### config.mk
export PLATFORM = asap7
export DESIGN_NAME = demux_8_scheduler
export DESIGN_NICKNAME = d
export VERILOG_FILES = /design/src/rtl/demux_sched_pkg.sv /design/src/rtl/demux_8_scheduler_pick.sv /design/src/rtl/demux_8_scheduler.sv
export SDC_FILE = /design/constraint.sdc
export NUM_CORES = 1
export LEC_CHECK = 0
export BUFFER_PORTS_ARGS = -buffer_cell BUFx4_ASAP7_75t_R
export CORE_MARGIN = 1.2
export CORE_UTILIZATION = 51
export CORNER = TC
export DETAILED_ROUTE_END_ITERATION = 12
export GPL_ROUTABILITY_DRIVEN = 0
export PLACE_DENSITY = 0.74
export SYNTH_ARGS = -nofsm -noshare
export SYNTH_HDL_FRONTEND = slang
export SYNTH_HIERARCHICAL = 1
export SYNTH_MINIMUM_KEEP_SIZE = 0
export SYNTH_SLANG_ARGS = --single-unit
### constraint.sdc
# times in ps, capacitances in fF
create_clock -name clk -period 351 [get_ports clk]
set_clock_uncertainty 15 [all_clocks]
set_input_delay 35.1 -clock clk [delete_from_list [all_inputs] [get_ports clk]]
set_output_delay 35.1 -clock clk [all_outputs]
set_load 5 [all_outputs]
### src/rtl/demux_sched_pkg.sv
// demux_sched_pkg: shared types and constants for the 8-lane demux scheduler.
// Holds the FSM state enum, lane count, select width and statistics width.
package demux_sched_pkg;

   typedef enum logic [1:0] {
      IDLE = 2'd0,
      SEEK = 2'd1,
      XFER = 2'd2
   } state_e;

   localparam int NLANE = 8;
   localparam int SELW  = 3;
   localparam int STATW = 16;

endpackage

### src/rtl/demux_8_scheduler_pick.sv
// rr_lane_pick: combinational round-robin lane picker.
// Ports: lane_en_i (eligible lanes), cur_i (current lane),
//        nxt_o (first enabled lane after cur_i, wrapping), any_o (|lane_en_i).
module rr_lane_pick
   import demux_sched_pkg::*;
(
   input  logic [NLANE-1:0] lane_en_i,
   input  logic [SELW-1:0]  cur_i,
   output logic [SELW-1:0]  nxt_o,
   output logic             any_o
);

   logic [SELW-1:0] idx;

   // Scan from the farthest candidate (cur itself) toward cur+1 so that
   // the last hit, i.e. the nearest lane after cur, wins.
   always_comb begin
      nxt_o = cur_i;
      any_o = |lane_en_i;
      idx   = cur_i;
      for (int i = NLANE; i >= 1; i--) begin
         idx = cur_i + SELW'(i);
         if (lane_en_i[idx]) begin
            nxt_o = idx;
         end
      end
   end

endmodule

### src/rtl/demux_8_scheduler.sv
// demux_8_scheduler: round-robin scheduler sequencing a 1-to-8 demux.
// Ports: clk, rst (sync, active-high); in_valid/in_ready/in_data upstream;
//        lane_en, out_ready per lane; out_valid (one-hot), out_data, sel,
//        demux_en, busy. Optional DEMUX_SCHED_STATS_EN adds stat_sel and
//        stat_count (per-lane delivered-item counters, combinational read).
module demux_8_scheduler
   import demux_sched_pkg::*;
#(
   parameter int W     = 1,
   parameter int BURST = 4
) (
   input  logic             clk,
   input  logic             rst,
   input  logic             in_valid,
   output logic             in_ready,
   input  logic [W-1:0]     in_data,
   input  logic [NLANE-1:0] lane_en,
   input  logic [NLANE-1:0] out_ready,
   output logic [NLANE-1:0] out_valid,
   output logic [W-1:0]     out_data,
   output logic [SELW-1:0]  sel,
   output logic             demux_en,
`ifdef DEMUX_SCHED_STATS_EN
   input  logic [SELW-1:0]  stat_sel,
   output logic [STATW-1:0] stat_count,
`endif
   output logic             busy
);

   localparam int BW = (BURST > 1) ? $clog2(BURST) : 1;
   localparam logic [BW-1:0] LAST = BW'(BURST - 1);

   state_e          state_q;
   logic [SELW-1:0] cur_q;
   logic [BW-1:0]   burst_cnt_q;
   logic            hold_valid_q;
   logic [W-1:0]    hold_data_q;

   logic [SELW-1:0] nxt;
   logic            any_en;
   logic            presenting;
   logic            drain;
   logic            accept;

   rr_lane_pick u_pick (
      .lane_en_i (lane_en),
      .cur_i     (cur_q),
      .nxt_o     (nxt),
      .any_o     (any_en)
   );

   assign presenting = (state_q == XFER) && hold_valid_q && lane_en[cur_q];
   assign drain      = presenting && out_ready[cur_q];
   // Nothing is accepted while reset is asserted; it would be discarded.
   assign in_ready   = !rst && (!hold_valid_q || drain);
   assign accept     = in_valid && in_ready;

   always_comb begin
      out_valid        = '0;
      out_valid[cur_q] = presenting;
   end

   assign out_data = hold_data_q;
   assign sel      = cur_q;
   assign demux_en = presenting;
   assign busy     = (state_q != IDLE) || hold_valid_q;

   always_ff @(posedge clk) begin
      if (rst) begin
         state_q      <= IDLE;
         cur_q        <= SELW'(NLANE - 1);
         burst_cnt_q  <= '0;
         hold_valid_q <= 1'b0;
         hold_data_q  <= '0;
      end else begin
         // Accept wins over drain so back-to-back items need no bubble.
         if (accept) begin
            hold_valid_q <= 1'b1;
            hold_data_q  <= in_data;
         end else if (drain) begin
            hold_valid_q <= 1'b0;
         end

         unique case (state_q)
            IDLE: begin
               if (any_en) state_q <= SEEK;
            end
            SEEK: begin
               if (any_en) begin
                  cur_q       <= nxt;
                  burst_cnt_q <= '0;
                  state_q     <= XFER;
               end else begin
                  state_q <= IDLE;
               end
            end
            XFER: begin
               if (drain) begin
                  burst_cnt_q <= burst_cnt_q + BW'(1);
                  if (burst_cnt_q == LAST) state_q <= SEEK;
               end else if (!lane_en[cur_q]) begin
                  // Lane dropped out: keep the item for the next lane.
                  state_q <= SEEK;
               end
            end
            default: state_q <= IDLE;
         endcase
      end
   end

`ifdef DEMUX_SCHED_STATS_EN
   logic [STATW-1:0] stat_q [NLANE];

   always_ff @(posedge clk) begin
      if (rst) begin
         for (int i = 0; i < NLANE; i++) stat_q[i] <= '0;
      end else if (drain) begin
         stat_q[cur_q] <= stat_q[cur_q] + STATW'(1);
      end
   end

   assign stat_count = stat_q[stat_sel];
`endif

endmodule

# Yosys cells after proc, flatten, opt, wreduce, memory -nomap -nowiden
# Cells that the tools add are included.
classes:
  n_lt_le_gt_ge: 9
  eq_ne: 8
  n_mux: 38
  n_bitwise: 1
  addsub: 8
  n_reduce_logical: 19
ops:
  columns: ["cell", "count"]
  rows:
  - ["$lt 3x4->1 const B", 8]
  - ["$bmux 1 s3", 9]
  - ["$mux 3", 7]
  - ["$mux 2", 7]
  - ["$add 3x3->3 const B", 4]
  - ["$mux 1", 12]
  - ["$reduce_and 3->1", 3]
  - ["$and 8x8->8", 1]
  - ["$reduce_or 8->1", 1]
  - ["$reduce_bool 7->1", 1]
  - ["$add 3x2->3 const B", 2]
  - ["$logic_and 1x1->1", 6]
  - ["$ne 2x2->1 const B", 3]
  - ["$pmux 2 s3", 1]
  - ["$reduce_bool 2->1", 3]
  - ["$eq 2x2->1 const B", 2]
  - ["$pmux 2 s2", 1]
  - ["$add 3x1->3 const B", 1]
  - ["$demux 1 s3", 1]
  - ["$ge 3x1->1 const B", 1]
  - ["$ne 3x2->1 const B", 1]
  - ["$ne 3x3->1 const B", 1]
  - ["$add 2x1->2 const B", 1]
  - ["$eq 2x1->1 const B", 1]
  - ["3 further kinds", 5]
totals:
  wordCells: 88
  reg_bits: 9
  output_inout_bits: 15

# Longest topological paths before layout
# Gate-level depths: netlist of run 1.
logic_depth:
  ltp_word: 10
  ltp_mapped: 12

# Cells and area by module
# The synthesis of run 1 kept the hierarchy.
modules_own_cells:
  columns: ["module", "area_each_um2", "seq_area_each_um2", "instances", "cells_each"]
  rows:
  - ["rr_lane_pick", 12.189, 0.000, 1, 116]
  - ["demux_8_scheduler", 10.862, 2.624, 1, 96]

# Least setup slack after synthesis of run 1
# Ideal clock, no wire load.
synth_timing:
  path_type: "flip-flop to flip-flop"
  start: "reg cur_q[1] (netlist: sel[1])"
  end: "reg cur_q[1] (netlist: sel[1])"
  period_less_slack_ps: 393.5
  slack_ps: -42.5
  arrival_ps: 359.0
  required_ps: 316.5
  stages_incl_launch_ff: 13
  cell_sequence: "DFFHQNx1 -> BUFx6f -> INVx2 -> BUFx12f -> BUFx8 -> OA211x2 -> OR3x1 -> AND4x1 -> OA31x2 -> AND3x1 -> OA21x2 -> OR2x2 -> AO21x1"
synth_between:
  elab_chain_len: 9
  elab_cells_between_ends: 30
  cone_classes: "add/sub (7); mux (21); reduce/logical (2)"
synth_lines:
  columns: ["element", "line", "text"]
  rows:
  - ["start, declared", "demux_8_scheduler.sv:34", "logic [SELW-1:0] cur_q;"]
  - ["start signal, assigned", "demux_8_scheduler.sv:71", "cur_q <= SELW'(NLANE - 1);"]
  - ["start signal, assigned", "demux_8_scheduler.sv:90", "cur_q <= nxt;"]
  - ["$add 3x3->3", "demux_8_scheduler_pick.sv:22", "idx = cur_i + SELW'(i);"]
  - ["$bmux 1 s3", "demux_8_scheduler_pick.sv:23", "if (lane_en_i[idx]) begin"]
  - ["$mux 1 (implied by the code)", "demux_8_scheduler_pick.sv:23", null]
  - ["$mux 3 (5 in a row)", "demux_8_scheduler_pick.sv:23", null]
  - ["$mux 3 *", "demux_8_scheduler_pick.sv:23", null]
  - ["named net nxt[1]", "demux_8_scheduler.sv:39", "logic [SELW-1:0] nxt;"]
# The timed path passes the listed nets; every way through them passes the cells marked *. The select of a mux whose other input is x is not followed.
# A chain may end at the register's enable or synchronous reset.

# Final worst setup path of run 1
# Same ends and word-level chain as after synthesis.

==> impl_metrics.csv, run 1 <==
group,metric,value,unit
run_status,outcome,"complete, but fails checks",
run_status,violations,"setup timing",
clocking,cts-root-buf,"BUFx2",
worst_setup_path,startpoint_type,"flip-flop",
timing,period_needed,379.8,ps
clocking,cts_max_path_buffers,2,
pwr,p_leak,0.03446,uW
global_route,overflow,0,
logic_synthesis,syn_area_per_cell,0.1087,sq um
pwr,finalPower,678.2,uW
worst_setup_path,max_stage_delay,77,ps
routing,m3_length,254,um
floorplan,core-area,43.04,sq um
cells_and_area,area.growth.synth_to_final,36.81,%
routing,wl_m4,54,um
worst_setup_path,r2r_start,"sel[1]$_SDFFE_PP1P_",
routing,routedWlPerCell,1.668,um
timing,hold_viol,0,
global_route,grt_pass1_wl,903,um
logic_synthesis,synth_cells,212,
clocking,clkTransAtPathRegs,19,ps
logic_synthesis,synthFlopType,"DFFHQNx1",
placed_design,dpl-instance-area,29.39,sq um
floorplan,die_x,9.122,um
worst_hold_path,min_to,"state_q[1]$_SDFFE_PP0P_",
worst_setup_path,crit_slowest_cell,"DFFHQNx2",
cells_and_area,drive_gt1_share,54.64,%
worst_hold_path,hp-class,"in -> reg",
cells_and_area,final_core_util,73.27,%
logic_synthesis,synthTopCellsByArea,"DFFHQNx1 (11%), OA211x2 (8.6%), NAND2x1 (8.3%), AND3x1 (6.5%), AO21x1 (6.5%)",
routing,wl_m2,225,um
logic_synthesis,synthDistinctLibCells,38,
cells_and_area,mostFrequentLayoutCell,"BUFx3",
pwr,peakVddDrop,4.337,mV
worst_setup_path,r2r_cells,10,
floorplan,dieArea,83.21,sq um
routing,initialDrtViolationCount,21,
worst_setup_path,regToRegEndpoint,"sel[1]$_SDFFE_PP1P_",
logic_synthesis,async_flop_share,0,%
logic_synthesis,seq_area_frac_synth,11.39,%
cells_and_area,final_area,31.54,sq um
worst_setup_path,end_kind,"flip-flop",
worst_setup_path,r2r_slack,-29,ps
routing,viasPerCell,6.698,
worst_setup_path,path_cells,"INVx8 > NAND2x1 > OA211x2 > OR3x1 > AO222x2 > OA31x2 > AND3x1 > OA21x2 > OR2x2 > AO21x1",
timing,slew_viol_final,0,
clocking,clk_latency,39,ps
logic_synthesis,syn_nets,232,
placed_design,dp_hpwl,424.2,um
global_route,grt_max_degree,29,
routing,vias,2197,
routing,post-route-drc-count,0,
placed_design,dp_cells,316,
clocking,htreeDepth,1,
clocking,cts_tree,"done",
worst_setup_path,crit_path_max_fanout,28,
worst_setup_path,cp.required,373,ps
timing,worst_hold_slack,1.417,ps
global_route,grt_use_total,7.872,%
timing,rsz0062_at_grt,"true",
worst_setup_path,cp_data_arrival_time,402,ps
floorplan,io_pins,35,
timing,setup_viol,13,
routing,drt-total-wl,547,um
logic_synthesis,yosysTopAreaCell,"DFFHQNx1",
worst_setup_path,crit_type,"reg -> reg",
cells_and_area,final_cell_mix,"BUFx3 (37), BUFx4 (24), NAND2x1 (21)",
timing,worstMarginPinSlew,60.58,ps
cells_and_area,final_cells,328,
placed_design,io_buffers,34,
floorplan,num_rows,24,
clocking,numCtsBuffers,3,
timing,fmax,2633,MHz
floorplan,die_h,9.122,um
routing,drtPass1Iterations,2,
routing,antenna_left,0,
logic_synthesis,syn_area,23.05,sq um
floorplan,initial_utilization,53.56,%
logic_synthesis,yosysTopAreaCellShare,11.39,%
run,drv_cap,0,
logic_synthesis,ys_warn_count,33,
clocking,cts_sinks,9,
cells_and_area,antenna_cells,0,
worst_hold_path,min_delay_path_depth,2,
pwr,p_per_area,21510,nW/um^2
global_route,grt_pass1_vias,2032,
clocking,cts_hold_buf,0,
timing,relSlewSlack,81.07,%
cells_and_area,layout.nets,301,
logic_synthesis,ys_ff_latch,9,
timing,finalCritPeriodShare,108.2,%
timing,finalWorstSetupSlack,-28.83,ps
worst_hold_path,hold_start,"rst",
layout make-up:
type,count,area (sq um)
clock buffers,4,0.2916
fillers,242,11.50
inverters,24,1.268
multi-input cells,166,17.69
flip-flops and latches,9,2.639
well taps,48,1.400
repair buffers,77,8.252
state kept, by name (all words and copies together), names as in the netlist:
name          cells
burst_cnt_q       2
out_data          1
sel               3
hold_valid_q      1
state_q           2
routing by layer:
layer / share of wire, % / up-vias / global-route usage (%)
M6: 0 / 0 / 0
M2: 41 / 1160 / 19.29
M5: 2.2 / 0 / 1.682
M7: 0 / - / 0
M4: 9.9 / 17 / 1.713
M3: 46 / 130 / 15.18
M1: - / 890 / -
cells by family after synthesis:
| kind of cell | count (synthesis) | share of synthesized area (%) |
|---|---|---|
| AO/OA/AOI/OAI | 69 | 34.22 |
| XOR/XNOR | 9 | 6.325 |
| buffers and inverters | 38 | 12.97 |
| flip-flops | 9 | 11.39 |
| AND/OR/NAND/NOR | 87 | 35.10 |
power breakdown:
group,internal [uW],switching [uW]
combinational,335,270
clock,11.5,11.0
sequential,41.6,8.51
through the flow:
stage | setup TNS (ps) | setup WS [ps]
after detailed placement | -102.4 | -27.09
after global routing | -328.3 | -35.89
after CTS | -213.5 | -32.79
after global placement | -93.04 | -24.22
final | -238.1 | -28.83
after floorplan | -50.83 | -22.63
critical path: cells and delay by family, from the launching register on:
kind,cells,cell delay (ps)
buf+inv,1,28
compound gates,5,155
flops,1,77
simple gates,4,96
worst max path at each step:
stage | slack [ps] | from | cells past startpoint | endpoint
after floorplan | -23 | sel[0]$_SDFFE_PP1P_ | 11 | sel[1]$_SDFFE_PP1P_
after global placement | -24 | sel[1]$_SDFFE_PP1P_ | 10 | sel[1]$_SDFFE_PP1P_
after detailed placement | -27 | sel[1]$_SDFFE_PP1P_ | 10 | sel[1]$_SDFFE_PP1P_
after CTS | -33 | sel[1]$_SDFFE_PP1P_ | 7 | demux_en
after global routing | -36 | sel[1]$_SDFFE_PP1P_ | 10 | sel[1]$_SDFFE_PP1P_
final | -29 | sel[1]$_SDFFE_PP1P_ | 10 | sel[1]$_SDFFE_PP1P_
synthesized netlist by cell type (2+ instances only):
master / instances
AND5x1: 2
AO22x1: 2
XOR2x2: 3
INVx1: 20
OR3x1: 14
NAND3x1: 2
AO21x1: 17
OAI21x1: 6
OA211x2: 17
OR4x1: 3
OA21x2: 14
INVx2: 4
AND2x2: 11
BUFx6f: 6
OAI22x1: 2
AND4x1: 3
AND3x1: 17
DFFHQNx1: 9
AOI211x1: 2
BUFx8: 2
BUFx3: 2
NAND2x1: 22
NOR2x1: 3
XNOR2x2: 5
AND2x4: 2
AOI21x1: 4
BUFx2: 3
OR2x2: 5
repair_timing:
action / 4_1_cts / 5_1_grt
cloned: 1 / 0
setup buffers: 3 / 4
setup endpoints to repair: 15 / 13
gates resized for setup: 26 / 10
pin swaps: 3 / 7
(Power assumes the default switching activity.)
==> run 2: changes to the inputs <==
Settings changed: ABC_AREA set to 1, CORE_UTILIZATION 51 to 57, GPL_TIMING_DRIVEN set to 0, PLACE_DENSITY 0.74 to 0.78.
Clock period 351 ps to 415 ps, I/O delays scaled along.
==> run 2 against run 1 <==
Against the previous run:
- the flow now finishes without violations
- highest routed layer unchanged
- non-clock buffer count fell by 29
- count of clock-buffer cells in the layout did not move
- setup slack improved by 33 ps
- combinational power fell by 56%
- critical path type unchanged
- fmax fell by 7.6%
- area after synthesis rose by 10%
- sequential cell count did not move
- largest power group unchanged
- die area fell by 1.1%
==> impl_metrics.csv, run 2 <==
group,metric,value,unit
worst_hold_path,min_delay_path_depth,2,
cells_and_area,drive_gt1_share,32.30,%
global_route,overflow,0,
worst_setup_path,cp_data_arrival_time,425,ps
logic_synthesis,synthDistinctLibCells,30,
worst_hold_path,hp-class,"in -> reg",
timing,fmax,2434,MHz
floorplan,die_x,9.071,um
logic_synthesis,synth-adder-area-share,0,%
timing,worst_hold_slack,10.76,ps
routing,m3_length,239,um
routing,antenna_left,0,
cells_and_area,layout.nets,312,
pwr,p_per_area,10150,nW/um^2
pwr,peakVddDrop,1.758,mV
logic_synthesis,synth_xor_area_share,3.218,%
logic_synthesis,syn_area,25.37,sq um
global_route,grt_pass1_vias,2001,
logic_synthesis,yosysTopAreaCellShare,14.71,%
clocking,htreeDepth,1,
run_status,outcome,"complete, no violations",
logic_synthesis,syn_nets,268,
floorplan,io_pins,35,
timing,relSlewSlack,80.95,%
logic_synthesis,synth_cells,248,
routing,routedWlPerCell,1.472,um
worst_setup_path,end_kind,"flip-flop",
routing,wl_m2,206,um
clocking,numCtsBuffers,3,
floorplan,core-area,42.69,sq um
logic_synthesis,synthFlopType,"DFFHQNx1",
clocking,cts_tree,"done",
placed_design,dp_hpwl,421.8,um
global_route,grt_pass1_wl,838,um
routing,wl_m4,26,um
run,drv_cap,0,
worst_setup_path,crit_type,"reg -> reg",
cells_and_area,area.growth.synth_to_final,23.22,%
timing,hold_viol,0,
routing,dr.max_layer_used,"M5",
logic_synthesis,synthSimpleGateAreaFrac,37.47,%
routing,viasPerCell,6.218,
cells_and_area,largest_register_ffs,3,
routing,drtPass1Iterations,2,
placed_design,io_buffers,33,
pwr,p_leak,0.02761,uW
timing,period_needed,410.9,ps
logic_synthesis,ys_ff_latch,9,
timing,finalCritPeriodShare,99.02,%
timing,rsz0062_at_grt,"true",
clocking,cts_sinks,9,
logic_synthesis,seq_area_frac_synth,10.34,%
placed_design,dp_slack,-13.39,ps
cells_and_area,final-seq-area,2.639,sq um
logic_synthesis,async_flop_share,0,%
logic_synthesis,syn_area_per_cell,0.1023,sq um
cells_and_area,mostFrequentLayoutCell,"NOR2x1",
floorplan,initial_utilization,59.43,%
logic_synthesis,synthTopCellsByArea,"OAI21x1 (15%), NOR2x1 (13%), AOI21x1 (11%), DFFHQNx1 (10%), NAND2x1 (7.9%)",
pwr,finalPower,317.2,uW
logic_synthesis,synth.most_common_cell,"NOR2x1",
routing,post-route-drc-count,0,
timing,finalWorstSetupSlack,4.077,ps
worst_setup_path,crit_path_max_fanout,12,
routing,drt-total-wl,499,um
timing,worstMarginPinSlew,60.96,ps
global_route,grt_use_total,7.889,%
cells_and_area,fill_cells,280,
cells_and_area,antenna_cells,0,
timing,finalSetupTns,0,ps
worst_setup_path,r2r_cells,16,
floorplan,num_rows,24,
floorplan,dieArea,82.28,sq um
logic_synthesis,synth_compound_area_share,34.94,%
logic_synthesis,synthTopCellsByCount,"NOR2x1 (38), INVx1 (37), OAI21x1 (32)",
worst_setup_path,cp.required,429,ps
logic_synthesis,ys_warn_count,33,
timing,slew_viol_final,0,
cells_and_area,final_cell_mix,"NOR2x1 (38), INVx1 (37), BUFx4 (33)",
floorplan,die_h,9.071,um
clocking,cts-root-buf,"BUFx2",
clocking,cts_max_path_buffers,2,
clocking,clkTransAtPathRegs,19,ps
global_route,grt_max_degree,13,
routing,initialDrtViolationCount,11,
cells_and_area,multi_input_area,19.19,sq um
logic_synthesis,yosysTopAreaCell,"OAI21x1",
timing,setup_viol,0,
routing,vias,2108,
logic_synthesis,synth_comb_area_leader,"simple AND/OR/NAND/NOR gates",
worst_setup_path,startpoint_type,"flip-flop",
clocking,clk_latency,40,ps
-- run 2: timing repair --
item / CTS / global route
gates resized for setup: 1 / 4
setup buffers: 3 / 4
hold buffers: 0 / 0
pin swaps: 1 / 1
setup endpoints to repair: 3 / 7
-- run 2: power by group --
| group | total (uW) | switching, uW | internal, uW |
|---|---|---|---|
| logic | 265 | 155 | 110 |
| registers | 33.0 | 2.19 | 30.8 |
| clock network | 19.2 | 9.44 | 9.74 |
-- run 2: cell type report --
class | count | area share, %
Timing Repair Buffer | 40 | 12.92
Buffer | 8 | 4.244
Inverter | 43 | 7.603
Sequential cell | 9 | 8.442
Clock buffer | 4 | 0.9328
Tap cell | 48 | 4.478
Multi-Input combinational cell | 187 | 61.38
-- run 2: critical path, stage by stage, from the launching register on --
cell and delay (ps):
DFFHQNx2 68, INVx4 15, BUFx12f 22, BUFx4f 30, BUFx6f 27, NOR2x1 14
AO21x1 30, NOR2x1 19, OAI21x1 16, NAND2x1 24, AND2x2 27, OAI21x1 10
AOI21x1 15, OAI21x1 12, AOI21x1 14, AO21x1 20, AO21x1 15
-- run 2: worst paths after layout --
kind | startpoint | to | slack, ps
worst min register to register | out_data$_SDFFE_PP0P_ | out_data$_SDFFE_PP0P_ | 52
worst max register to register | sel[0]$_SDFFE_PP1P_ | sel[1]$_SDFFE_PP1P_ | 4
worst min-delay path | rst | hold_valid_q$_SDFFE_PP0P_ | 11
worst max-delay path | sel[0]$_SDFFE_PP1P_ | sel[1]$_SDFFE_PP1P_ | 4
-- run 2: kinds of logic after synthesis --
| family | Yosys count |
|---|---|
| AO/OA/AOI/OAI | 78 |
| AND/OR/NAND/NOR | 104 |
| buffers and inverters | 52 |
| XOR/XNOR | 5 |
| flip-flops | 9 |
-- run 2: routing by layer --
metal  vias to the layer above  track usage, %
M7                           -               0
M6                           0               0
M5                           0           2.358
M4                          30           1.387
M3                          74           15.45
M2                        1127           18.76
M1                         877               -
-- run 2: metrics by stage --
stage          cells  instance area [sq um]  utilization, %
6_report         339                  31.26           73.22
5_1_grt          339                  31.26           73.22
4_1_cts          336                  30.76           72.06
3_5_place_dp     329                  30.14           70.59
3_3_place_gp     329                  30.14           70.59
2_1_floorplan    248                  25.37               -
==> run 3: changes to the inputs <==
Settings changed: ABC_AREA 1 to unset, PLACE_DENSITY 0.78 to 0.79.
==> run 3 against run 2 <==
Against the previous run:
- sequential power rose by 18%
- register-to-register slack improved by 9.6 ps
- fmax is 1.8% higher
- combinational power increased by 65%
- die area down 6.8%
- largest cell class unchanged
- sequential cell count stayed put
- highest routed layer unchanged
- worst hold slack got worse by 3.2 ps
- sequential share of layout area up 0.93 points
==> impl_metrics.csv, run 3 (synthesis results as in run 1) <==
group,metric,value,unit
global_route,grt_use_total,8.042,%
pwr,p_per_area,17670,nW/um^2
routing,wl_m4,31,um
worst_setup_path,crit_slowest_cell,"DFFHQNx1",
floorplan,num_rows,22,
clocking,numCtsBuffers,3,
floorplan,dieArea,76.72,sq um
worst_setup_path,crit_type,"reg -> out",
global_route,grt_pass1_vias,1916,
routing,drt-total-wl,505,um
worst_setup_path,cp.required,359,ps
routing,m3_length,275,um
clocking,htreeDepth,1,
worst_setup_path,max_stage_delay,58,ps
routing,vias,2028,
routing,antenna_left,0,
cells_and_area,final_area,27.99,sq um
cells_and_area,layout.nets,270,
run,drv_cap,0,
global_route,grt_pass1_wl,828,um
run_status,outcome,"complete, no violations",
worst_setup_path,end_kind,"output pin",
floorplan,die_h,8.759,um
cells_and_area,final_cell_mix,"BUFx4 (33), NAND2x1 (22), INVx1 (20)",
cells_and_area,fill_cells,237,
global_route,grt_max_degree,14,
floorplan,initial_utilization,61.95,%
worst_setup_path,cp_data_arrival_time,347,ps
timing,rsz0062_at_grt,"true",
placed_design,io_buffers,33,
clocking,cts-root-buf,"BUFx2",
timing,worstMarginPinSlew,58.90,ps
cells_and_area,drive_gt1_share,47.39,%
routing,post-route-drc-count,0,
cells_and_area,final-seq-area,2.624,sq um
cells_and_area,multi_input_area,17.44,sq um
placed_design,dp_hpwl,420.8,um
pwr,p_leak,0.02765,uW
global_route,overflow,0,
worst_setup_path,cp_common_cell,"BUFx6f",
clocking,cts_tree,"done",
timing,finalCritPeriodShare,97.22,%
floorplan,core-area,37.21,sq um
cells_and_area,mostFrequentLayoutCell,"BUFx4",
timing,hold_viol,0,
clocking,clk_latency,38,ps
routing,initialDrtViolationCount,19,
routing,routedWlPerCell,1.724,um
clocking,cts_max_path_buffers,2,
placed_design,dpl-instance-area,27.70,sq um
routing,viasPerCell,6.922,
cells_and_area,antenna_cells,0,
timing,relSlewSlack,81.59,%
worst_setup_path,critical_path.top_delay_family,"buffers and inverters",
timing,slew_viol_final,0,
worst_hold_path,hp-class,"in -> reg",
worst_setup_path,path_cells,"BUFx3 > AND2x2 > AO21x1 > AO22x1 > OA211x2 > BUFx6f > BUFx6f > AOI21x1 > NOR2x1 > BUFx4",
routing,drtPass1Iterations,2,
timing,worst_hold_slack,7.606,ps
timing,period_needed,403.5,ps
routing,wl_m2,169,um
worst_setup_path,crit_path_max_fanout,10,
floorplan,io_pins,35,
floorplan,die_x,8.759,um
timing,setup_viol,0,
clocking,cts_sinks,9,
timing,fmax,2478,MHz
cells_and_area,largest_register_ffs,3,
cells_and_area,area.growth.synth_to_final,21.44,%
pwr,finalPower,494.5,uW
pwr,peakVddDrop,4.920,mV
worst_setup_path,cp.buffers_inverters,4,
worst_setup_path,startpoint_type,"flip-flop",
clocking,clkTransAtPathRegs,18,ps
## run 3: cell count changes in the layout (fill, tap and decap cells not counted), moves of 4 or more
cell	change
AND2x2	-11
AND3x1	+8
AOI21x1	-21
BUFx3	-5
INVx1	-17
NAND2x2	-4
NOR2x1	-35
OA211x2	+16
OA21x2	+12
OAI21x1	-26
OR2x2	+5
OR3x1	+10
XNOR2x2	+4
## run 3: path summary, 6_finish.rpt
| kind | from | depth (start not counted) | to | slack, ps |
|---|---|---|---|---|
| worst max-delay path | sel[0]$_SDFFE_PP1P_ | 10 | in_ready | 12 |
| worst min-delay path | rst | 2 | state_q[1]$_SDFFE_PP0P_ | 8 |
| worst max register to register | sel[1]$_SDFFE_PP1P_ | 12 | sel[1]$_SDFFE_PP1P_ | 14 |
| worst min register to register | state_q[0]$_SDFFE_PP0P_ | 1 | state_q[0]$_SDFFE_PP0P_ | 55 |
## run 3: cell type report
type                       count  area share [%]
buffer                        14           6.719
clock buffer                   4           1.042
inverter                      24           3.958
multi-input combinational    165           62.29
sequential                     9           9.375
tap                           44           4.583
timing repair buffer          33           12.03
## run 3: where the power goes
group	internal [uW]	switching, uW	total (uW)
sequential	34.9	4.02	38.9
combinational	229	208	437
clock	9.73	8.76	18.5
total	274	221	495
## run 3: what timing repair did
action	CTS	global route
setup buffers	0	0
setup endpoints to repair	0	1
resized for setup	0	0
hold buffers	0	0
## run 3: worst register-to-register path, delay by kind of cell, from the launching register on
kind                   cells  stage delay (ps)
AOI/OAI and AO/OA          4              101
buffers and inverters      4              108
DFF                        1               54
and+or+nand+nor            4              114
## run 3: stage by stage
step	cells	setup TNS, ps	worst slack (ps)	util [%]
floorplan	212	0	21.53	-
global placement	289	0	11.31	74.45
detailed placement	289	0	9.360	74.45
CTS	293	0	10.85	75.24
global route	293	-1.459	-1.459	75.24
finish	293	0	11.53	75.24
## run 3: layer usage
layer	vias up	share of wire, %	GRT usage [%]
M1	824	-	-
M2	1068	33	15.24
M3	98	54	19.26
M4	38	6.1	1.118
M5	0	5.5	2.715
M6	0	0	0
M7	-	0	0
